$ cat src/rtl/blue_motion_ctrl.sv
// blue_motion_ctrl: per-frame position and animation integrator for the blue sprite.
// Optional BLUE_DOUBLE_JUMP_EN grants one mid-air jump per landing.
module blue_motion_ctrl #(
  parameter logic [9:0] X_INIT   = 10'd32,
  parameter logic [8:0] Y_INIT   = 9'd400,
  parameter logic [9:0] X_MAX    = 10'd623,
  parameter logic [8:0] Y_MAX    = 9'd463,
  parameter logic [2:0] SPEED    = 3'd2,
  parameter logic [4:0] JUMP_V   = 5'd8,
  parameter logic [4:0] MAX_FALL = 5'd6
) (
  input  logic       clk,
  input  logic       reset,
  input  logic       tick,
  input  logic [3:0] wsad_down,
  input  logic [1:0] collision_state,
  output logic [9:0] x_blue,
  output logic [8:0] y_blue,
  output logic [2:0] blue_state,
  output logic       on_ground
);

  typedef enum logic [1:0] {GROUND, RISE, FALL} vstate_t;

  localparam logic [1:0] C_FLOOR = 2'b01;
  localparam logic [1:0] C_CEIL  = 2'b10;
  localparam logic [1:0] C_WALL  = 2'b11;

  localparam logic signed [10:0] SPEED_S    = signed'(11'(SPEED));
  localparam logic signed [10:0] X_MAX_S    = signed'(11'(X_MAX));
  localparam logic signed [10:0] Y_MAX_S    = signed'(11'(Y_MAX));
  localparam logic signed [5:0]  JUMP_S     = -signed'(6'(JUMP_V));
  localparam logic signed [5:0]  MAX_FALL_S = signed'(6'(MAX_FALL));

  vstate_t            st_q, st_d;
  logic signed [5:0]  vy_q, vy_d;
  logic [9:0]         x_q, x_d;
  logic [8:0]         y_q, y_d;
  logic [2:0]         blue_state_q;
  logic               on_ground_q;

  logic               key_w, key_a, key_d;
  logic               hit_floor, hit_ceil;
  logic signed [10:0] x_sum, y_sum;
  logic               y_lo, y_hi;
  logic [8:0]         y_clamp;
  logic signed [5:0]  vy_inc, vy_fall;

`ifdef BLUE_DOUBLE_JUMP_EN
  logic credit_q, credit_d;
  logic w_prev_q;
`endif

  assign key_w     = wsad_down[3];
  assign key_a     = wsad_down[1];
  assign key_d     = wsad_down[0];
  assign hit_floor = (collision_state == C_FLOOR);
  assign hit_ceil  = (collision_state == C_CEIL);

  always_comb begin
    x_sum = signed'(11'(x_q));
    if (collision_state != C_WALL && (key_a ^ key_d))
      x_sum = key_a ? x_sum - SPEED_S : x_sum + SPEED_S;
    if (x_sum < 0)            x_d = '0;
    else if (x_sum > X_MAX_S) x_d = X_MAX;
    else                      x_d = x_sum[9:0];
  end

  assign y_sum   = signed'(11'(y_q)) + 11'(vy_q);
  assign y_lo    = (y_sum < 0);
  assign y_hi    = (y_sum > Y_MAX_S);
  assign y_clamp = y_lo ? 9'd0 : (y_hi ? Y_MAX : y_sum[8:0]);
  assign vy_inc  = vy_q + 6'sd1;
  assign vy_fall = (vy_inc > MAX_FALL_S) ? MAX_FALL_S : vy_inc;

  always_comb begin
    st_d = st_q;
    vy_d = vy_q;
    y_d  = y_q;
`ifdef BLUE_DOUBLE_JUMP_EN
    credit_d = credit_q;
`endif
    case (st_q)
      GROUND: begin
        if (key_w && !hit_ceil) begin
          vy_d = JUMP_S;
          st_d = RISE;
        end else if (!hit_floor) begin
          vy_d = 6'sd1;
          st_d = FALL;
        end else begin
          vy_d = '0;
        end
      end
      RISE: begin
        if (hit_ceil) begin
          vy_d = '0;
          st_d = FALL;
        end else begin
          y_d = y_clamp;
          // Clamping at the top of the screen acts as an implicit ceiling.
          if (y_lo) begin
            vy_d = '0;
            st_d = FALL;
          end else if (y_hi) begin
            vy_d = '0;
            st_d = GROUND;
          end else begin
            vy_d = vy_inc;
            if (!vy_inc[5]) st_d = FALL;
          end
        end
      end
      FALL: begin
        if (hit_floor) begin
          vy_d = '0;
          st_d = GROUND;
        end else begin
          y_d = y_clamp;
          if (y_hi) begin
            vy_d = '0;
            st_d = GROUND;
          end else begin
            vy_d = vy_fall;
          end
        end
      end
      default: begin
        vy_d = '0;
        st_d = FALL;
      end
    endcase
`ifdef BLUE_DOUBLE_JUMP_EN
    if (st_q != GROUND && key_w && !w_prev_q && credit_q) begin
      vy_d     = JUMP_S;
      st_d     = RISE;
      y_d      = y_q;
      credit_d = 1'b0;
    end
    if (st_q != GROUND && st_d == GROUND) credit_d = 1'b1;
`endif
  end

  always_ff @(posedge clk) begin
    if (reset) begin
      st_q         <= FALL;
      vy_q         <= '0;
      x_q          <= X_INIT;
      y_q          <= Y_INIT;
      blue_state_q <= 3'd4;
      on_ground_q  <= 1'b0;
`ifdef BLUE_DOUBLE_JUMP_EN
      credit_q     <= 1'b0;
      w_prev_q     <= 1'b0;
`endif
    end else if (tick) begin
      st_q        <= st_d;
      vy_q        <= vy_d;
      x_q         <= x_d;
      y_q         <= y_d;
      on_ground_q <= (st_d == GROUND);
      case (st_d)
        RISE:    blue_state_q <= 3'd3;
        FALL:    blue_state_q <= 3'd4;
        default: blue_state_q <= (key_a && !key_d) ? 3'd1 :
                                 (key_d && !key_a) ? 3'd2 : 3'd0;
      endcase
`ifdef BLUE_DOUBLE_JUMP_EN
      credit_q    <= credit_d;
      w_prev_q    <= key_w;
`endif
    end
  end

  assign x_blue     = x_q;
  assign y_blue     = y_q;
  assign blue_state = blue_state_q;
  assign on_ground  = on_ground_q;

endmodule

$ cat config.mk
export PLATFORM = asap7
export DESIGN_NAME = blue_motion_ctrl
export DESIGN_NICKNAME = d
export VERILOG_FILES = /design/src/rtl/blue_motion_ctrl.sv
export SDC_FILE = /design/constraint.sdc
export NUM_CORES = 1
export LEC_CHECK = 0
export ABC_AREA = 1
export BUFFER_PORTS_ARGS = -buffer_cell BUFx2_ASAP7_75t_R
export CAP_MARGIN = 30
export CORE_ASPECT_RATIO = 1.5
export CORE_MARGIN = 3
export CORE_UTILIZATION = 36
export CORNER = TC
export CTS_BUF_LIST = BUFx16f_ASAP7_75t_R
export DETAILED_ROUTE_END_ITERATION = 12
export GPL_ROUTABILITY_DRIVEN = 0
export GPL_TIMING_DRIVEN = 0
export HOLD_SLACK_MARGIN = 15.0
export PLACE_DENSITY = 0.55
export RECOVER_POWER = 50
export SLEW_MARGIN = 5
export SYNTH_ARGS = -nofsm -noshare
export SYNTH_HDL_FRONTEND = slang
export SYNTH_SLANG_ARGS = --single-unit
$ cat constraint.sdc
# times in ps, capacitances in fF
create_clock -name clk -period 492 [get_ports clk]
set_input_delay 49.2 -clock clk [delete_from_list [all_inputs] [get_ports clk]]
set_output_delay 49.2 -clock clk [all_outputs]
set_load 2 [all_outputs]
# Yosys cells after proc, flatten, opt, wreduce, memory -nomap -nowiden
# Index checks and enable logic that the tools add are counted.
[totals]
out_inout_bits = 23
elab_cells = 66
ff_bits = 31
[op_classes]
add_sub_neg = 4
reduce_logical = 11
eq_ne = 9
mux = 30
bitwise = 1
magnitude_cmp = 5
[op_table]
columns = ["operator", "n"]
rows = [
  ["$mux 6", 7],
  ["$mux 9", 4],
  ["$lt 11x1->1 const B", 2],
  ["$mux 11", 2],
  ["$mux 10", 2],
  ["$mux 2", 10],
  ["$pmux 6 s3", 1],
  ["$pmux 9 s2", 1],
  ["$add 10x2->11 const B", 1],
  ["$add 10x6->11", 1],
  ["$gt 11x10->1 const B", 1],
  ["$gt 11x11->1 const B", 1],
  ["$sub 10x2->11 const B", 1],
  ["$add 6x2->6 const B", 1],
  ["$eq 2x1->1 const B", 3],
  ["$eq 2x2->1 const B", 3],
  ["$gt 6x4->1 const B", 1],
  ["$ne 2x2->1 const B", 3],
  ["$pmux 2 s3", 1],
  ["$pmux 3 s2", 1],
  ["$logic_and 1x1->1", 4],
  ["$logic_not 2->1", 2],
  ["$reduce_and 4->1", 1],
  ["$logic_not 1->1", 3],
  ["other kinds (3)", 3],
]

# Logic depth before layout (Yosys ltp)
# Gate-level depths: netlist (run 1).
[logic_depth]
depth_word = 8
ltp_mapped = 16

# Least setup slack after synthesis (run 1)
# No wires, ideal clock.
[synth_timing]
path_type = "reg2reg"
start = "reg vy_q[0]"
end = "reg vy_q[2]"
path_stages_with_launch = 16
setup_time_ps = 14.2
t_arrival_ps = 371.0
period_less_slack_ps = 385.2
slack_ps = 106.8
required_ps = 477.8
cell_sequence = "DFFHQNx1 -> BUFx6f -> NOR2x1 -> INVx1 -> FAx1 -> NAND2x1 -> AOI21x1 -> AOI21x1 -> XOR2x2 -> NAND2x1 -> OAI21x1 -> NAND2x2 -> NOR2x2 -> NOR2x2 -> AO21x1 -> AND2x4"
[synth_between]
elab_chain_cells = 6
[synth_rtl]
columns = ["element", "line", "rtl"]
rows = [
  ["start: declaration", "36", "logic signed [5:0] vy_q, vy_d;"],
  ["start signal: assignment", "158", "vy_q <= vy_d;"],
  ["$add 10x6->11 / $add 6x2->6 (equally long branches)", "69, 73", ""],
  ["$gt 11x10->1 / $gt 6x4->1 (equally long branches)", "71, 74", ""],
  ["$mux 6 (on tied branches)", "105, 74", ""],
  ["$mux 6 (on tied branches)", "102, 120", ""],
  ["$mux 6 (on tied branches)", "96, 115", ""],
  ["$pmux 6 s3 (*)", "83", "case (st_q)"],
]
# Mark *: on every way between the ends. The rest lies on a longest branch, timed or not.
# A chain may end at the register's enable or synchronous reset.

# Worst setup path in the final report (run 1)
# Ends and elaborated chain as after synthesis.

==> results of run 1 <==
[synth_stat cells (all sizes together)]
master	instances	area [um2]
BUF	14	1.57
MAJ	2	0.262
AOI221	2	0.408
AOI22	2	0.292
FA	2	0.408
AOI21	42	4.90
OA211	1	0.117
NOR2	37	3.53
INV	68	3.16
OAI22	2	0.292
AND5	1	0.117
DFFHQN	30	8.75
XNOR2	13	2.11
OAI21	17	1.98
AO221	3	0.437
OA21	15	1.53
AO21	16	1.40
AND4	1	0.102
OR3	5	0.452
OR4	1	0.102
AND2	18	1.63
AND3	9	0.787
OR2	2	0.175
XOR2	17	2.78
AOI211	2	0.350
NAND3	12	1.92
NAND2	53	4.93
[worst max-delay path, delay by kind of cell, from the launching register on]
kind | cells | cell delay, ps
AOI/OAI and AO/OA | 4 | 91
xor gates and xnor gates | 1 | 32
adders and majority gates | 1 | 28
buffers and inverters | 2 | 42
DFF | 1 | 52
and+or+nand+nor | 7 | 172
[state kept, by name, summed over array words and instances (netlist names)]
signal      flops
blue_state      2
on_ground       1
st_q            2
vy_q            6
x_blue         10
y_blue          9
[power by group]
part           switching [mW]  internal (mW)
registers             0.00718         0.0832
clock network          0.0343         0.0713
logic                  0.0763         0.0542
[kinds of logic (layout without fill, tap and decap cells)]
kind of cell	count (synthesis)	after routing	share of synthesized area, %
fa+ha+maj	4	4	1.51
flops	30	30	19.7
xor+xnor	30	30	11.0
compound gates	102	102	26.3
simple gates	139	139	30.9
buf+inv	82	119	10.6
[layer usage]
layer / vias up / global-route usage (%) / wire [um]
M6: 0 / 0 / 0
M7: - / 0 / 0
M3: 81 / 9.58 / 549
M5: 0 / 0.999 / 20
M2: 1674 / 6.83 / 329
M1: 1291 / - / -
M4: 20 / 1.74 / 60
[worst max path at each step]
stage	endpoint	startpoint	slack, ps
6_report	vy_q[2]$_SDFFE_PP0P_	vy_q[0]$_SDFFE_PP0P_	58
5_1_grt	vy_q[2]$_SDFFE_PP0P_	vy_q[0]$_SDFFE_PP0P_	38
4_1_cts	vy_q[2]$_SDFFE_PP0P_	vy_q[0]$_SDFFE_PP0P_	73
3_5_place_dp	vy_q[2]$_SDFFE_PP0P_	y_blue[0]$_SDFFE_PP0P_	73
3_3_place_gp	vy_q[2]$_SDFFE_PP0P_	vy_q[0]$_SDFFE_PP0P_	77
2_1_floorplan	vy_q[2]$_SDFFE_PP0P_	vy_q[0]$_SDFFE_PP0P_	107
[final cells by class]
type	count	area share, %
clock inverters	3	0.314
inverters	68	6.14
plain buffers	14	3.05
repair buffers	29	4.14
flip-flops and latches	30	17.1
multi-input cells	275	60.5
clock buffers	5	3.14
well taps	98	5.59
==> impl_results.md, run 1 <==
* Post-route minimum period at 434 ps
* Hold Violations, Final at 0
* Relative slew margins at 74.4%
* Post-Layout Cell Count at ~520
* TritonCTS clock tree: done
* Worst VDD drop at 1.74 mV
* Transition time at the pin with the least slew margin at around 82 ps
* Share of the core filled with cells at a little over two fifths
* Most frequent standard cell in the layout excluding fill and tap cells: INVx1
* Required time of the critical path at approximately 520 ps
* Core area at ~120 um2
* First-pass GRT wire length at about 1500 um
* Arrival time of data at the critical path endpoint at about 460 ps
* Filler cell count in the final layout at around 700
* Rows at between 40 and 50
* Power Density at 6390 nW/um2
* Buffer levels on the longest clock path at 2
* Hold Crit Depth at 3
* Number of placed I/O pins at 32
* Number of buffers inserted by hold repair at cts at 0
* Detailed placement HPWL at 812 um
* Synthesis warning total at 1
* Port bufs at 29
* Total congestion overflow at 0
* CTS Buf Count at 5
* Count of nets left with antenna violations after detail routing at 0
* Average detailed-routed wire length per instance at between 1.5 and 2 um
* Unique masters post-synth at 39
* Count of maximum capacitance violations at 0
* Leakage at around 43 nW
* Most common cell type on the critical path: NAND2x1
* Initial standard-cell utilization of the core at about 37%
* Syn Inst Count at ~390
* Hold path endpoint: vy_q[4]$_SDFFE_PP0P_
* Portion of the clock cycle consumed by the worst path in the final layout at between 80% and 90%
* Post-route setup TNS at 0 ps
* Net count after synthesis at 398
* Placed Instances at 514
* Cell Area, Placed at just under 50 um2
* Number of detailed-routing iterations run before antenna repair at 4
* Net count reported at finish at approximately 430
* Critical Setup Path Class: register to register
* RSZ-0062 raised after global routing: false
* Die Outline Area at 296 um2
* Max frequency at 2300 MHz
* Starting DRT DRC Count at 46
* Critical path fanouts, max at 8
* Final worst slack at slightly below 60 ps
* DRC violations left at 0
* Area of all sequential standard cells at ~9 um2
* Result of the run: finished clean
* Width of the chip at between 15 and 20 um
* Final count of negative-setup-slack endpoints at 0
* Maximum number of pins on one net before global-route repair at 11
* Critical Path, Cell by Cell: BUFx6f, NOR2x1, INVx1, FAx1, NAND2x1, AOI21x1, AOI21x1, XOR2x2, NAND2x1, OAI21x1, NAND2x1, NOR2x2, NOR2x2, AO21x1, AND2x4
* Routed wire length at ~960 um
* Origin of the worst min-delay path: reset
* Vias in the first global route at 3167
* Design area at ~50 um2
* Min-Delay Path Class: input port to register
* Post-Syn Area per Cell at 0.115 um2
* Setup clock skew after layout at between 2 and 2.5 ps
* Startpoint type of the worst setup path: register
* Crit path max-delay cell type: DFFHQNx1
* Area of the mapped netlist at around 45 um2
* Worst-case hold slack at 44.6 ps
* Share of synthesized area occupied by flip-flops and latches at between 15 and 20%
* Worst-Skew Late Latency at between 40 and 50 ps
* R2r setup slk at about 58 ps
* Max-slew violation count at 0
* Flops & latches, synth at 30
* Pre-CTS setup slack at between 70 and 80 ps
* Setup Fix Bufs, Post-CTS at 0
* CTS Root Buffer Type: BUFx16f
* DR vias at about 3000
* Die Y-Extent at 19.6 um
* Combined area of the multi-input logic cells at a little over 30 um2
* Clock-pin slew on the worst setup and hold paths at 10 ps
* Commonest cells after routing, fill and taps aside: INVx1 (61), NAND2x1 (50), AOI21x1 (42)
* Largest stage delay on the critical path at 52 ps
* Max H-tree Level at 2
* Number of cells traversed by the worst register-to-register path at 15
* Worst reg2reg path startpoint: vy_q[0]$_SDFFE_PP0P_
* Total routing resource utilization after global routing at between 4 and 5%
* Antenna Cells at 0
* PnR Total Power at 0.326 mW
* Resize count post-CTS at 0
* Kind of end point of the critical path: register
* R2R Path End: vy_q[2]$_SDFFE_PP0P_
* Average via count per standard cell at between 5 and 6
* CTS sink cnt at 30
* Syn-to-layout area delta at 14.8%
* Share of cells above drive strength 1 at a little under a third
Note: power is estimated with default switching activity, not from simulation.
==> run 2: changes to the inputs <==
Settings changed: PLACE_DENSITY 0.55 to not set.
==> run 2 against run 1 <==
  * Sequential power about the same
  * Clock-buffer cell count unchanged
  * Power down 0.84%
  * Sequential cell count did not move
  * Critical path type unchanged
  * Largest cell class unchanged
  * Largest power group unchanged
==> impl_results.md, run 2 (synthesis gave the netlist of run 1 again) <==
* Syn-to-layout area delta at 14.5%
* Average via count per standard cell at 5.85 (-0.43%)
* Number of buffers inserted by hold repair at cts at 0 (unchanged)
* DR vias at 3041 (-0.82%)
* Vias in the first global route at 3105 (-2.0%)
* Count of nets left with antenna violations after detail routing at 0 (unchanged)
* Worst-Skew Late Latency at 40 ps (about the same)
* Critical Path, Cell by Cell: BUFx6f, NOR2x1, INVx1, FAx1, NAND2x1, AOI21x1, AOI21x1, XOR2x2, NAND2x1, OAI21x1, NAND2x1, NOR2x2, NOR2x2, AO21x1, AND2x4
* Startpoint type of the worst setup path: register
* Required time of the critical path at 520 ps (about the same)
* Rows at 49 (unchanged)
* Max-slew violation count at 0 (unchanged)
* Commonest cells after routing, fill and taps aside: INVx1 (60), NAND2x1 (50), AOI21x1 (42)
* Average detailed-routed wire length per instance at 1.77 um (-4.0%)
* Result of the run: finished clean
* M3 layer usage reported by global route at 8.90% (-0.68 points)
* Buffer levels on the longest clock path at 2 (unchanged)
* Max H-tree Level at 2 (unchanged)
* Core area at 119 um2 (unchanged)
* RSZ-0062 raised after global routing: false
* Resize count post-CTS at 0 (unchanged)
* Transition time at the pin with the least slew margin at 81.6 ps (-0.501 ps)
* Setup clock skew after layout at 2.26 ps (+0.0560 ps)
* GR Layer Usage M2 at 6.82% (about the same)
* Largest stage delay on the critical path at 52 ps (about the same)
* Count of maximum capacitance violations at 0 (unchanged)
* Width of the chip at 15.1 um (unchanged)
* Min-Delay Path Class: input port to register
* Placed Instances at 514 (unchanged)
* Post-route setup TNS at 0 ps (unchanged)
* Most frequent standard cell in the layout excluding fill and tap cells: INVx1
* First-pass GRT wire length at 1480 um (-3.6%)
* GR M4 Demand/Resource at 1.72% (-0.013 points)
* Combined area of the multi-input logic cells at 30.9 um2 (unchanged)
* Number of placed I/O pins at 32 (unchanged)
* R2r setup slk at 59 ps (about the same)
* Die Y-Extent at 19.6 um (unchanged)
* Critical Setup Path Class: register to register
* Portion of the clock cycle consumed by the worst path in the final layout at 88.1% (-0.19 points)
* Routed wire length at 918 um (-4.4%)
* Final count of negative-setup-slack endpoints at 0 (unchanged)
* DRC violations left at 0 (unchanged)
* Arrival time of data at the critical path endpoint at 461 ps (-2 ps)
* Most common cell type on the critical path: NAND2x1
* Post-Layout Cell Count at 520 (-0.38%)
* Starting DRT DRC Count at 40 (-13%)
* Number of detailed-routing iterations run before antenna repair at 4 (unchanged)
* Final worst slack at 58.7 ps (+0.949 ps)
* Area of all sequential standard cells at 8.75 um2 (unchanged)
* Dominant delay contributor by cell family on the critical path: simple AND/OR/NAND/NOR gates
* Crit path max-delay cell type: DFFHQNx1
* Relative slew margins at 74.5% (+0.16 points)
* CTS Root Buffer Type: BUFx16f
* Net count reported at finish at 434 (unchanged)
* Leakage at 43.1 nW (-0.18%)
* Die Outline Area at 296 um2 (unchanged)
* Gr busiest metal: M3
* Critical path fanouts, max at 8 (unchanged)
* Total routing resource utilization after global routing at 3.86% (-0.16 points)
* Initial standard-cell utilization of the core at 37.3% (unchanged)
* Detailed placement HPWL at 780 um (-3.8%)
* Max frequency at 2310 MHz (+0.22%)
* Share of the core filled with cells at 42.7% (-0.086 points)
* Maximum number of pins on one net before global-route repair at 11 (unchanged)
* Share of cells above drive strength 1 at 30.3% (-0.093 points)
* Worst VDD drop at 1.91 mV (+10%)
* Setup Fix Bufs, Post-CTS at 0 (unchanged)
* Post-route minimum period at 433 ps (-0.949 ps)
* Filler cell count in the final layout at 641 (-8.7%)
* CTS Buf Count at 5 (unchanged)
* Antenna Cells at 0 (unchanged)
* Clock-pin slew on the worst setup and hold paths at 9 ps (about the same)
* Buf+Inv Stages, Crit Path at 2 (unchanged)
* Kind of end point of the critical path: register
* CTS sink cnt at 30 (unchanged)
* Number of flip-flops under the largest register name at 10 (unchanged)
* TritonCTS clock tree: done
* Port bufs at 29 (unchanged)
* Pre-CTS setup slack at 72.4 ps (-0.843 ps)
* Hold Violations, Final at 0 (unchanged)
* Total congestion overflow at 0 (unchanged)
* Power Density at 6350 nW/um2 (-0.64%)
==> run 2: layout make-up <==
cell class,count,area share (%)
repair buffers,29,4.15
inverters,68,6.15
well taps,98,5.60
clock inverters,1,0.114
flip-flops and latches,30,17.2
plain buffers,14,3.06
clock buffers,5,3.15
multi-input cells,275,60.6
==> run 2: worst min-delay path: cells and delay by family <==
kind | cells | cell delay, ps
AO/OA/AOI/OAI | 2 | 26
buffers and inverters | 1 | 21
==> run 2: per-layer routing <==
layer  wire (um)  up-vias
M4            65       20
M7             0        -
M6             0        0
M3           506       75
M2           322     1657
M1             -     1289
M5            23        0
==> run 2: per-stage QoR <==
| step | hold slack (ps) | cell area, um2 | total power [mW] |
|---|---|---|---|
| after floorplan | 64.3 | 44.5 | 0.206 |
| after global placement | 66.1 | 49.5 | 0.223 |
| after detailed placement | 66.9 | 49.5 | 0.224 |
| after CTS | 45.1 | 51.1 | 0.327 |
| after global routing | 46.1 | 51.0 | 0.335 |
| final | 46.3 | 51.0 | 0.324 |
==> run 2: report_power, final <==
part           total [mW]  switching, mW  internal (mW)
logic               0.130         0.0762         0.0542
registers          0.0903        0.00699         0.0833
clock network       0.103         0.0326         0.0704
==> run 2: worst paths after layout <==
check / start / end / cells past startpoint
setup reg to reg: vy_q[0]$_SDFFE_PP0P_ / vy_q[2]$_SDFFE_PP0P_ / 15
setup / recovery: vy_q[0]$_SDFFE_PP0P_ / vy_q[2]$_SDFFE_PP0P_ / 15
hold / removal: reset / vy_q[0]$_SDFFE_PP0P_ / 3
hold reg to reg: on_ground$_SDFFE_PP0P_ / on_ground$_SDFFE_PP0P_ / 3
==> run 3: changes to the inputs <==
--- a/config.mk
+++ b/config.mk
@@ -12,3 +12,3 @@
 export CORE_MARGIN = 3
-export CORE_UTILIZATION = 36
+export CORE_UTILIZATION = 55
 export CORNER = TC
@@ -19,2 +19,3 @@
 export HOLD_SLACK_MARGIN = 15.0
+export PLACE_DENSITY = 0.82
 export RECOVER_POWER = 50
--- a/constraint.sdc
+++ b/constraint.sdc
@@ -4,2 +4,2 @@
 set_output_delay 49.2 -clock clk [all_outputs]
-set_load 2 [all_outputs]
+set_load 1 [all_outputs]
==> run 3 against run 2 <==
  * Clock power rose by 5%
  * Via count rose by 2.2%
  * Design area fell by 0.86%
  * Hold slack got worse by 2.4 ps
  * Wire length fell by 4.5%
  * Die area fell by 23%
  * First-iteration DRC count fell by 23%
  * Maximum frequency rose by 0.57%
  * Global-route usage rose by 0.94 points
  * Utilization rose by 23 points
  * Sequential power barely moved
  * Critical endpoint unchanged
==> impl_results.md, run 3 (synthesis gave the netlist of run 1 again) <==
* Buf+Inv Stages, Crit Path at 2 (unchanged)
* Number of placed I/O pins at 32 (unchanged)
* Number of flip-flops under the largest register name at 10 (unchanged)
* Worst-Skew Late Latency at 40 ps (about the same)
* Width of the chip at 13.3 um (-11%)
* Antenna Cells at 0 (unchanged)
* Setup clock skew after layout at 2.52 ps (+0.261 ps)
* Syn-to-layout area delta at 13.6%
* Worst VDD drop at 2.56 mV (+34%)
* Die Y-Extent at 17.0 um (-13%)
* Number of detailed-routing iterations run before antenna repair at 4 (unchanged)
* Final count of negative-setup-slack endpoints at 0 (unchanged)
* Largest stage delay on the critical path at 52 ps (about the same)
* Routed wire length at 877 um (-4.5%)
* Post-route setup TNS at 0 ps (unchanged)
* Required time of the critical path at 522 ps (+2 ps)
* Average via count per standard cell at 6.19 (+5.9%)
* Port bufs at 29 (unchanged)
* Relative slew margins at 75.1% (+0.61 points)
* Result of the run: finished clean
* Origin of the worst min-delay path: reset
* Min-Delay Path Class: input port to register
* Core area at 76.8 um2 (-36%)
* Crit path max-delay cell type: DFFHQNx1
* Transition time at the pin with the least slew margin at 79.6 ps (-1.95 ps)
* Post-route minimum period at 431 ps (-2.46 ps)
* Total routing resource utilization after global routing at 4.79% (+0.94 points)
* Net count reported at finish at 434 (unchanged)
* Die Outline Area at 227 um2 (-23%)
* Kind of end point of the critical path: register
* Max-slew violation count at 0 (unchanged)
* Hold Violations, Final at 0 (unchanged)
* Share of cells above drive strength 1 at 30.7% (+0.33 points)
* Routed length on M4 at 53 um (-18%)
* Hold path endpoint: vy_q[4]$_SDFFE_PP0P_
* Total congestion overflow at 0 (unchanged)
* Resize count post-CTS at 0 (unchanged)
* Detailed placement HPWL at 747 um (-4.3%)
* Initial standard-cell utilization of the core at 58.0% (+21 points)
* Clock-pin slew on the worst setup and hold paths at 10 ps (about the same)
* Hold Crit Depth at 3 (unchanged)
* Critical Path, Cell by Cell: BUFx6f, NOR2x1, INVx1, FAx1, NAND2x1, AOI21x1, AOI21x1, XOR2x2, NAND2x1, OAI21x1, NAND2x1, NOR2x2, NOR2x2, AO21x1, AND2x4
* Portion of the clock cycle consumed by the worst path in the final layout at 87.6% (-0.50 points)
* Max frequency at 2320 MHz (+0.57%)
* Share of the core filled with cells at 65.9% (+23 points)
* Arrival time of data at the critical path endpoint at 461 ps (about the same)
* CTS Buf Count at 5 (unchanged)
* R2R Path End: vy_q[2]$_SDFFE_PP0P_
* Number of cells traversed by the worst register-to-register path at 15 (unchanged)
* Power Density at 6460 nW/um2 (+1.8%)
* Count of maximum capacitance violations at 0 (unchanged)
* Leakage at 43.3 nW (+0.36%)
* CTS sink cnt at 30 (unchanged)
* Buffer levels on the longest clock path at 2 (unchanged)
* Worst-case hold slack at 43.9 ps (-2.37 ps)
* Average detailed-routed wire length per instance at 1.75 um (-1.0%)
* Rows at 39 (-20%)
* Count of nets left with antenna violations after detail routing at 0 (unchanged)
* Setup Fix Bufs, Post-CTS at 0 (unchanged)
* Routed M2 length at 275 um (-15%)
* TritonCTS clock tree: done
* Max H-tree Level at 2 (unchanged)
* Starting DRT DRC Count at 31 (-23%)
* Critical Setup Path Class: register to register
* First-pass GRT wire length at 1440 um (-2.7%)
* Detail Route M3 WL at 514 um (+1.6%)
* Number of buffers inserted by hold repair at cts at 0 (unchanged)
* DR vias at 3109 (+2.2%)
* Startpoint type of the worst setup path: register
* R2r setup slk at 61 ps (+2 ps)
* Worst reg2reg path startpoint: vy_q[0]$_SDFFE_PP0P_
* Vias in the first global route at 3101 (-0.13%)
* Most frequent standard cell in the layout excluding fill and tap cells: INVx1
* Most common cell type on the critical path: NAND2x1
* Maximum number of pins on one net before global-route repair at 11 (unchanged)
* Commonest cells after routing, fill and taps aside: INVx1 (60), NAND2x1 (50), AOI21x1 (42)
* CTS Root Buffer Type: BUFx16f
* Critical path fanouts, max at 8 (unchanged)
* RSZ-0062 raised after global routing: false
* Dominant delay contributor by cell family on the critical path: simple AND/OR/NAND/NOR gates
* DRC violations left at 0 (unchanged)
## run 3: changes by cell type in the layout (fill, tap and decap cells not counted)
cell   delta
INVx3     +2
## run 3: report_power, final
group	internal (mW)	switching [mW]
Sequential	0.0832	0.00705
Combinational	0.0541	0.0748
Clock	0.0721	0.0355
Total	0.209	0.117
## run 3: final cells by class
cell class / instances / area, um2
Multi-Input combinational cell: 275 / 30.9
Fill cell: 452 / 26.2
Sequential cell: 30 / 8.75
Inverter: 68 / 3.13
Tap cell: 78 / 2.27
Timing Repair Buffer: 29 / 2.11
Clock buffer: 5 / 1.60
Buffer: 14 / 1.56
Clock inverter: 3 / 0.204
## run 3: worst max-delay path by stage
stage                          from                   end  slack (ps)  depth (start not counted)
6_report       vy_q[0]$_SDFFE_PP0P_  vy_q[2]$_SDFFE_PP0P_          61                         15
5_1_grt        vy_q[0]$_SDFFE_PP0P_  vy_q[2]$_SDFFE_PP0P_          40                         15
4_1_cts        vy_q[0]$_SDFFE_PP0P_  vy_q[2]$_SDFFE_PP0P_          78                         15
3_5_place_dp   vy_q[0]$_SDFFE_PP0P_  vy_q[2]$_SDFFE_PP0P_          77                         15
3_3_place_gp   vy_q[0]$_SDFFE_PP0P_  vy_q[2]$_SDFFE_PP0P_          82                         15
2_1_floorplan  vy_q[0]$_SDFFE_PP0P_  vy_q[2]$_SDFFE_PP0P_         107                         15
## run 3: worst register-to-register path, stage delays in order (launching register included)
cell	delay [ps]
DFFHQNx1	52
BUFx6f	25
NOR2x1	17
INVx1	18
FAx1	28
NAND2x1	25
AOI21x1	24
AOI21x1	24
XOR2x2	33
NAND2x1	15
OAI21x1	19
NAND2x1	45
NOR2x2	26
NOR2x2	25
AO21x1	25
AND2x4	19
## run 3: through the flow
step	total power, mW	setup slack, ps	instances	instance area, um2
2_1_floorplan	0.204	107	387	44.5
3_3_place_gp	0.220	82.0	494	48.9
3_5_place_dp	0.222	77.5	494	48.9
4_1_cts	0.329	78.1	502	50.7
5_1_grt	0.337	40.1	502	50.5
6_report	0.327	61.2	502	50.5
## run 3: metal layers
layer,track usage (%),vias up,part of all wire [%]
M1,-,1291,-
M2,7.95,1692,31
M3,11.9,99,59
M4,1.46,27,6.0
M5,1.49,0,3.8
M6,0,0,0
M7,0,-,0
